## config.mk

```make
export PLATFORM = ihp-sg13g2
export DESIGN_NAME = serial_subtractor_module
export DESIGN_NICKNAME = d
export VERILOG_FILES = /design/src/rtl/serial_subtractor_module.sv
export SDC_FILE = /design/constraint.sdc
export NUM_CORES = 1
export LEC_CHECK = 0
export BUFFER_PORTS_ARGS = -buffer_cell sg13g2_buf_4
export CAP_MARGIN = 20
export CELL_PAD_IN_SITES_DETAIL_PLACEMENT = 1
export CELL_PAD_IN_SITES_GLOBAL_PLACEMENT = 1
export CORE_AREA = 18 18 81 84
export CTS_BUF_LIST = sg13g2_buf_2 sg13g2_buf_4 sg13g2_buf_8
export DETAILED_ROUTE_END_ITERATION = 8
export DIE_AREA = 0 0 99 102
export HOLD_SLACK_MARGIN = 0.15
export PLACE_DENSITY = 0.62
export SYNTH_ARGS = -nofsm -noshare
export SYNTH_HDL_FRONTEND = slang
export SYNTH_SLANG_ARGS = --single-unit
```

## constraint.sdc

```tcl
create_clock -name clock -period 0.8 [get_ports clock]
set_clock_uncertainty 0.05 [all_clocks]
set_input_delay 0.04 -clock clock [delete_from_list [all_inputs] [get_ports clock]]
set_output_delay 0.04 -clock clock [all_outputs]
set_load 0.02 [all_outputs]
```

## src/rtl/serial_subtractor_module.sv

```systemverilog
// Digit-serial unsigned subtractor: destination2 = operand0 - operand1, LSD first,
// with a start/busy/done handshake and the shared four-destination result fan-out.
module serial_subtractor_module #(
    parameter int bit_width   = 8,
    parameter int count0      = 0,
    parameter int count1      = 0,
    parameter int digit_width = 1,
    localparam int sel0_w     = (count0 > 0) ? $clog2(count0 + 1) : 1,
    localparam int sel1_w     = (count1 > 0) ? $clog2(count1 + 1) : 1,
    localparam int src0_w     = (count0 > 0) ? count0 * bit_width : 1,
    localparam int src1_w     = (count1 > 0) ? count1 * bit_width : 1
) (
    input  logic                 clock,
    input  logic                 reset,
    input  logic                 start,
    input  logic [sel0_w-1:0]    selector0,
    input  logic [sel1_w-1:0]    selector1,
    input  logic [src0_w-1:0]    source0,
    input  logic [src1_w-1:0]    source1,
    output logic                 busy,
    output logic                 done,
    output logic [bit_width-1:0] destination0,
    output logic [bit_width-1:0] destination1,
    output logic [bit_width-1:0] destination2,
    output logic [bit_width-1:0] destination3
);

    localparam int n_digits = bit_width / digit_width;
    localparam int cnt_w    = (n_digits > 1) ? $clog2(n_digits) : 1;

    typedef enum logic [1:0] {
        S_IDLE,
        S_RUN,
        S_DONE
    } state_t;

    state_t               state, state_next;
    logic [bit_width-1:0] a_reg, b_reg;
    logic [bit_width-1:0] a_sh, b_sh;
    logic [bit_width-1:0] diff, diff_next;
    logic                 borrow;
    logic [cnt_w-1:0]     cnt;
    logic [bit_width-1:0] op_a, op_b;
    logic [digit_width:0] digit_res;

    // Word select: s in 1..count picks word s-1; 0 or out-of-range gives zero.
    always_comb begin
        // NOTE: every combinational output gets a default first so no latch is inferred.
        op_a = '0;
        op_b = '0;
        for (int i = 0; i < count0; i++)
            if (int'(selector0) == i + 1)
                op_a = source0[i*bit_width +: bit_width];
        for (int i = 0; i < count1; i++)
            if (int'(selector1) == i + 1)
                op_b = source1[i*bit_width +: bit_width];
    end

    // Top bit of the (digit_width+1)-bit difference is the outgoing borrow.
    assign digit_res = {1'b0, a_sh[digit_width-1:0]}
                     - {1'b0, b_sh[digit_width-1:0]}
                     - {{digit_width{1'b0}}, borrow};

    generate
        if (digit_width == bit_width) begin : g_full
            assign diff_next = digit_res[digit_width-1:0];
        end else begin : g_part
            assign diff_next = {digit_res[digit_width-1:0], diff[bit_width-1:digit_width]};
        end
    endgenerate

    always_comb begin
        state_next = state;
        case (state)
            S_IDLE:  if (start) state_next = S_RUN;
            S_RUN:   if (cnt == cnt_w'(n_digits - 1)) state_next = S_DONE;
            S_DONE:  state_next = S_IDLE;
            default: state_next = S_IDLE;
        endcase
    end

    always_ff @(posedge clock) begin
        // NOTE: sequential state uses non-blocking assignments so every register
        // samples pre-edge values regardless of statement order.
        if (reset) begin
            // NOTE: all datapath registers are cleared, since the destinations must read zero after reset.
            state  <= S_IDLE;
            a_reg  <= '0;
            b_reg  <= '0;
            a_sh   <= '0;
            b_sh   <= '0;
            diff   <= '0;
            borrow <= 1'b0;
            cnt    <= '0;
        end else begin
            state <= state_next;
            case (state)
                S_IDLE: begin
                    if (start) begin
                        a_reg  <= op_a;
                        b_reg  <= op_b;
                        a_sh   <= op_a;
                        b_sh   <= op_b;
                        diff   <= '0;
                        borrow <= 1'b0;
                        cnt    <= '0;
                    end
                end
                S_RUN: begin
                    a_sh   <= a_sh >> digit_width;
                    b_sh   <= b_sh >> digit_width;
                    diff   <= diff_next;
                    borrow <= digit_res[digit_width];
                    cnt    <= cnt + 1'b1;
                end
                default: ;
            endcase
        end
    end

    assign busy         = (state == S_RUN);
    assign done         = (state == S_DONE);
    assign destination0 = a_reg;
    assign destination1 = b_reg;
    assign destination2 = diff;
    assign destination3 = {bit_width{borrow}};

endmodule
```

### Yosys cells after proc, flatten, opt, wreduce, memory -nomap -nowiden

Cells that the tools add are included.

| word-level totals | value |
|---|---|
| register bits | 30 |
| output and inout bits | 34 |
| bits of input ports | 7 |

| operators by class | value |
|---|---|
| $add $sub $neg | 3 |
| equal/unequal tests | 5 |
| muxes and demuxes | 11 |
| reduce and logical (&&, ||, !) cells | 4 |

Operators by type and width:

| kind | count |
|---|---|
| 8-bit case mux with 2 select lines | 3 |
| 8-bit two-way mux | 1 |
| 3-bit case mux with 2 select lines | 1 |
| 2-bit two-way mux | 2 |
| 2-bit case mux with 2 select lines | 1 |
| 2-bit AND reduction | 2 |
| 3-bit by 1-bit adder with 3-bit output, second input constant | 1 |
| 3-bit equality test, second input constant | 1 |
| 3-bit two-way mux | 1 |
| 2-bit by 1-bit equality test with 1-bit output, second input constant | 1 |
| 2-bit equality test, second input constant | 1 |
| 2-bit zero test | 1 |
| 2-bit by 1-bit inequality test with 1-bit output, second input constant | 1 |
| 2-bit inequality test, second input constant | 1 |
| 1-bit case mux with 2 select lines | 1 |
| 2-bit nonzero test | 1 |
| 1-bit by 1-bit subtractor with 2-bit output | 1 |
| 2-bit by 1-bit subtractor with 2-bit output | 1 |
| 1-bit two-way mux | 1 |

### Longest topological paths before layout

Gate-level depths: netlist of the first run.

| depth | value |
|---|---|
| word-level depth | 3 |
| gate-level depth with buffers | 4 |
| mapped depth without buffers | 3 |

### Worst setup path after synthesis of the first run

OpenSTA, ideal clock, no wires.

| timing | value |
|---|---|
| kind | reg-to-reg |
| start point | register state[0] |
| end point | register cnt[0] |
| buffers on the path | 0 |
| cell stages (with the launch flop) | 4 |
| clock period less this slack | 779 ps |
| data arrival time | 606 ps |
| required time | 627 ps |
| slack | 21 ps |
| setup time | 123 ps |
| path through | dfrbpq_1 -> nor2b_1 -> nand2b_1 -> a21oi_1 |

| between the ends | value |
|---|---|
| cells in the longest elaborated chain, start to end | 3 |
| elaborated cells between the ends (all ways) | 6 |
| classes of those cells | eq/ne: 2; mux: 1; reduce/logical: 3 |

Ends and longest elaborated chain:

| what | RTL line | RTL |
|---|---|---|
| start: declaration | 37 | `state_t state, state_next;` |
| start signal: assignment | 96 | `state <= state_next;` |
| 2-bit by 1-bit equality test with 1-bit output (*) | n/a |  |
| net busy | 20 | `output logic busy,` |
| 2-bit nonzero test (no source line) | n/a |  |
| 2-bit AND reduction (no source line) | n/a |  |
| end signal: assignment | 114 | `cnt <= cnt + 1'b1;` |
| end: declaration | 42 | `logic [cnt_w-1:0] cnt;` |

Mark *: on every way through the listed nets, which the timed path passes. The rest lies on a longest branch.
A chain may end at the register's enable or synchronous reset.

### Worst setup path in the final report of the first run

| timing | value |
|---|---|
| start point | register cnt[0] |
| end point | register cnt[2] |

| between the ends | value |
|---|---|
| cells in the longest elaborated chain, start to end | 2 |

Ends and longest elaborated chain:

| what | RTL line | RTL |
|---|---|---|
| 3-bit by 1-bit adder with 3-bit output | 114 |  |
| 3-bit case mux with 2 select lines | 97 | `case (state)` |

Every way passes these cells.

==> results of run 1 <==
-- worst max path at each step --
stage,startpoint,endpoint,slack [ps],cells past startpoint
global route,state[1],cnt[2],8,3
floorplan,state[0],cnt[0],20,3
detailed placement,state[0],cnt[1],40,3
finish,cnt[0],cnt[2],80,3
CTS,state[0],cnt[1],20,3
global placement,state[0],cnt[1],50,3
-- cell families after synthesis --
kind of cell	after synthesis
AOI/OAI and AO/OA	8
other	2
DFF	6
and+or+nand+nor	17
muxes	1
buffers and inverters	35
-- metrics by stage --
| stage | hold WS, ps | cells | total power [mW] | cell area (um2) | util (%) |
|---|---|---|---|---|---|
| finish | 109 | 86 | 0.637 | 1110 | 27.7 |
| global route | 111 | 86 | 0.665 | 1110 | 27.7 |
| CTS | 169 | 86 | 0.637 | 1100 | 27.3 |
| detailed placement | 140 | 81 | 0.493 | 1030 | 25.8 |
| global placement | 141 | 81 | 0.492 | 1030 | 25.8 |
| floorplan | 42.7 | 89 | 0.490 | 962 | - |
-- layout make-up --
cell class                 instances  area [um2]
multi-input combinational         26         249
clock buffer                       3        27.2
sequential                         6         296
inverter                           2        10.9
fill                             317        2900
tie                               22         160
timing repair buffer              27         370
-- layer usage --
layer | wire length [um] | up-vias | GRT usage [%] | share of wire [%]
Metal2 | 883 | 134 | 5.50 | 47
Metal4 | 0 | 0 | 0 | 0
Metal3 | 989 | 0 | 5.17 | 53
Metal1 | - | 206 | - | -
Metal5 | 0 | - | 0 | 0
-- cell usage after synthesis --
| library cell | n |
|---|---|
| nand3_1 | 1 |
| or2_1 | 1 |
| inv_1 | 2 |
| buf_8 | 1 |
| nor2_1 | 4 |
| nor4_1 | 2 |
| mux2_1 | 1 |
| buf_1 | 32 |
| a22oi_1 | 1 |
| dfrbpq_1 | 6 |
| nand2b_1 | 3 |
| nand2_1 | 1 |
| a21oi_1 | 3 |
| nor2b_1 | 4 |
| o21ai_1 | 4 |
| and2_1 | 1 |
| tiehi | 1 |
| tielo | 1 |
-- worst max-delay path, delay by kind of cell (launching register included) --
family	cells	cell delay (ps)
muxes	1	140
and+or+nand+nor	1	90
DFF	1	230
AOI/OAI and AO/OA	1	90
-- power groups by stage --
stage	sequential, mW	combinational (mW)	clock (mW)
after CTS	0.422	0.0730	0.143
after global routing	0.424	0.0862	0.155
after floorplan	0.424	0.0654	0
final	0.423	0.0782	0.135
after global placement	0.426	0.0662	0
after detailed placement	0.426	0.0668	0
-- repair_timing --
item,4_1_cts,5_1_grt
pin swaps,0,0
resized for setup,1,5
setup buffers,0,0
endpoints found under the hold margin,6,3
endpoints found under the setup margin,8,18
gates cloned,0,0
-- state kept, by name, summed over array words and instances (netlist names) --
| signal | cells |
|---|---|
| cnt | 3 |
| destination2 | 1 |
| state | 2 |
==> metrics.md, run 1 <==
| Metric | Value |
|---|---|
| Synthesized area per cell | `11.8 um2` |
| Final WL | `1.87 mm` |
| Worst path arrival time | `690 ps` |
| Reg-to-reg endpoint | `cnt[2]` |
| Setup violations, final | `0` |
| Pleak | `179 nW` |
| Reg2reg path depth | `3` |
| Post-synth top area cell | `dfrbpq_1` |
| Share of cells above drive strength 1 | `33.7%` |
| Yosys warnings | `1` |
| Post-synth top area share | `36.0%` |
| Flop pwr share | `66.5%` |
| Core Rows | `17` |
| Via count | `340` |
| Net Sw Frac | `19.1%` |
| Peak VDD IR | `2750 uV` |
| Hold Path Depth | `3` |
| Die width | `99 um` |
| Worst r2r src | `cnt[0]` |
| Detailed placement HPWL | `1.65 mm` |
| Starting Density | `20.4%` |
| Max-slew violations | `0` |
| DR pass1 iterations | `2` |
| CP max FO | `6` |
| Synthesized area | `816 um2` |
| Critical path type | `reg -> reg` |
| Register area share after synthesis | `36.0%` |
| Logic pwr share | `12.3%` |
| Highest-count cells in the layout ignoring fill and taps | `buf_4, tielo, tiehi` |
| Max-fanout violation count | `0` |
| Most common cell after layout, fill and taps aside | `buf_4` |
| Vias in the first global route | `384` |
| Slew headroom | `95.2%` |
| Hold Path Sink | `state[0]` |
| FF+latch count, synth | `6` |
| DR iter-0 viols | `20` |
| Status | `finished, final reports clean` |
| Crit share post-route | `90.6%` |
| Minimum clock period | `724 ps` |
| Num CTS Buffers | `3` |
| ANT cells | `0` |
| Hold Path Origin | `start` |
| Power Internal | `515 uW` |
| RSZ-0062 raised after global routing | `no` |
| H-Tree Depth | `1` |
| Max clock buf depth | `2` |
| Clock Tree Root | `buf_2` |
| Largest cells by area after synthesis | `dfrbpq_1, buf_1, nor2b_1` |
| Fin Setup TNS | `0 ps` |
| Worst-Margin Slew | `121 ps` |
| Largest net degree at the start of global routing | `9` |
| Slowest-stage cell, CP | `dfrbpq_1` |
| Clock sinks | `6` |
| Distinct cells, synth | `18` |
| Io pins | `41` |
| Power density over the cells | `572 nW/um2` |
| Largest family of logic cells by synthesized area | `buffers and inverters` |
| Post-route ant nets | `0` |
| Simple-gate share of the synthesized area | `18.2%` |
| CTS tree | `built` |
| Tightest Hold Check Type | `in -> reg` |
| CP cell instances | `nand2_1 -> mux2_1 -> o21ai_1` |
| Nature of the critical path endpoint | `register` |
| Nets@finish | `95` |
| Die Y | `102 um` |
| Area growth syn-to-layout | `36.2%` |
| Syn Inst Count | `69` |
| Fmax | `1.38 GHz` |
| Well tap count | `0` |
| Hold Fails Final Rpt | `0` |
| CP required | `760 ps` |
| GP Congestion | `0.496` |
| Worst slack, placed | `37.6 ps` |
| Detailed-route DRC error count | `0` |
| Critical path startpoint category | `register` |
| I/O Buffers | `20` |
| Switch Pwr | `122 uW` |
| Max cap viols | `0` |
| Worst setup margin | `75.6 ps` |
| Initial antenna violation count | `0` |
| Power share of the clock group | `21.2%` |
| Worst reg-to-reg setup slack | `80 ps` |
| Mux share of post-synthesis cell area | `2.22%` |
| Routed len/inst | `21.8 um` |
| Avg Vias per Cell | `3.95` |
| Total grt overflow | `0` |
| First-pass GRT wire length | `2.78 mm` |
| Gr usage total | `2.67%` |
| Cts hold-fix bufs | `2` |
| Compound-Gate Fraction of Synth Area | `9.11%` |
| Clock transition at the registers of the reported paths | `40 ps` |
| Worst-Skew Late Latency | `140 ps` |
| Max incr delay on CP | `230 ps` |
| Core footprint | `4010 um2` |
| Die area | `10100 um2` |
| Post-synthesis xor/xnor area fraction | `0%` |
(Power assumes the default switching activity.)
==> inputs of run 2 (changes only) <==
--- a/config.mk
+++ b/config.mk
@@ -14,7 +14,7 @@
 export DETAILED_ROUTE_END_ITERATION = 8
 export DIE_AREA = 0 0 99 102
 export HOLD_SLACK_MARGIN = 0.15
-export PLACE_DENSITY = 0.62
+export PLACE_DENSITY_LB_ADDON = 0.1
 export SYNTH_ARGS = -nofsm -noshare
 export SYNTH_HDL_FRONTEND = slang
 export SYNTH_SLANG_ARGS = --single-unit
==> metrics.md, run 2 (synthesis results as in run 1) <==
| Metric | Value |
|---|---|
| Worst slack, placed | `40.0 ps` |
| Critical path startpoint category | `register` |
| Die width | `99 um` |
| Fmax | `1.35 GHz` |
| Final WL | `1.87 mm` |
| ANT cells | `0` |
| Hold Fails Final Rpt | `0` |
| Worst hold slack | `94.4 ps` |
| Top cell family by delay on the critical path | `buffers and inverters` |
| Well tap count | `0` |
| Clock Tree Root | `buf_2` |
| Slew headroom | `95.4%` |
| I/O Buffers | `20` |
| Worst-Margin Slew | `115 ps` |
| Flop pwr share | `66.0%` |
| Nature of the critical path endpoint | `primary output` |
| Highest-count cells in the layout ignoring fill and taps | `buf_4, tielo, tiehi` |
| RSZ-0062 raised after global routing | `no` |
| Core Rows | `17` |
| Nets@finish | `96` |
| Reg2reg path depth | `4` |
| Area growth syn-to-layout | `39.8%` |
| Power density over the cells | `562 nW/um2` |
| DR iter-0 viols | `53` |
| Peak VDD IR | `2740 uV` |
| Fin Setup TNS | `0 ps` |
| Crit share post-route | `92.6%` |
| Max-slew violations | `0` |
| Max clock buf depth | `2` |
| CP required | `710 ps` |
| Pleak | `178 nW` |
| Die Y | `102 um` |
| Avg Vias per Cell | `3.99` |
| Design Power | `642 uW` |
| Post-route ant nets | `0` |
| CP cell instances | `buf_8 -> buf_4 -> buf_4` |
| Logic pwr share | `11.9%` |
| Power share of the clock group | `22.1%` |
| Slowest-stage cell, CP | `dfrbpq_2` |
| Via count | `347` |
| Worst setup margin | `59.0 ps` |
| Switch Pwr | `128 uW` |
| Detailed-route DRC error count | `0` |
| Cts hold-fix bufs | `2` |
| Power Internal | `514 uW` |
| Max-fanout violation count | `0` |
| Die area | `10100 um2` |
| Worst path arrival time | `650 ps` |
| Minimum clock period | `741 ps` |
| Setup violations, final | `0` |
| GP Congestion | `0.471` |
| Core footprint | `4010 um2` |
| Initial antenna violation count | `0` |
| CP max FO | `8` |
| Tightest Hold Check Type | `in -> reg` |
| Clock transition at the registers of the reported paths | `40 ps` |
| Max incr delay on CP | `210 ps` |
| Layout Utilization | `28.5%` |
| Share of cells above drive strength 1 | `35.6%` |
| Most common cell after layout, fill and taps aside | `buf_4` |
| H-Tree Depth | `1` |
| Total grt overflow | `0` |
| Num CTS Buffers | `3` |
| Net Sw Frac | `19.9%` |
| Max reg flops | `3` |
| Largest net degree at the start of global routing | `9` |
| Vias in the first global route | `392` |
| Status | `finished, final reports clean` |
| Clock sinks | `6` |
| Most used cell, CP | `buf_4` |
| Starting Density | `20.4%` |
| Detailed placement HPWL | `1.59 mm` |
| Hold Path Depth | `3` |
| Filler instances | `311` |
| Critical path type | `reg -> out` |
| Routed len/inst | `21.5 um` |
| Biggest register | `cnt` |
| Io pins | `41` |
| DR pass1 iterations | `4` |
| Max cap viols | `0` |
| Gr usage total | `2.60%` |
| CP Depth | `3` |
| CP Buf/Inv Count | `3` |
| CTS tree | `built` |
| Worst-Skew Late Latency | `150 ps` |
| First-pass GRT wire length | `2.71 mm` |
-- run 2: worst paths after layout --
path	startpoint	to	slack [ps]
worst max-delay path	destination2[4]	destination3[4]	60
worst max register to register	state[1]	cnt[2]	60
worst min-delay path	start	state[0]	90
worst min register to register	destination2[4]	destination2[4]	250
-- run 2: stage by stage --
step	area (um2)	instances
4_1_cts	1120	86
2_1_floorplan	962	89
6_report	1140	87
5_1_grt	1140	87
3_5_place_dp	1050	81
3_3_place_gp	1050	81
-- run 2: worst register-to-register path: stages (launching register included) --
cell      delay (ps)
dfrbpq_2         190
buf_4             90
or2_1            100
mux2_1           110
o21ai_1           80
-- run 2: cell type report --
class	instances	area (um2)	share of cell area (%)
flip-flops and latches	6	299	26.2
tie cells	22	160	14.0
clock buffers	3	27.2	2.38
multi-input cells	26	245	21.5
repair buffers	28	399	35.0
inverters	2	10.9	0.954
-- run 2: routing by layer --
layer	routed length (um)	track usage [%]	part of all wire, %
Metal3	957	4.12	51
Metal4	8	0	0.43
Metal5	0	0	0
Metal2	906	6.49	48
-- run 2: power groups by stage --
stage	combinational (mW)	clock, mW	sequential, mW
after floorplan	0.0654	0	0.424
after global placement	0.0669	0	0.426
after detailed placement	0.0665	0	0.426
after CTS	0.0725	0.149	0.422
after global routing	0.0847	0.159	0.425
final	0.0764	0.142	0.424
-- run 2: what timing repair did --
item	4_1_cts	5_1_grt
endpoints found under the setup margin	9	13
hold endpoints to repair	6	2
setup buffers	0	1
gates resized for setup	3	3
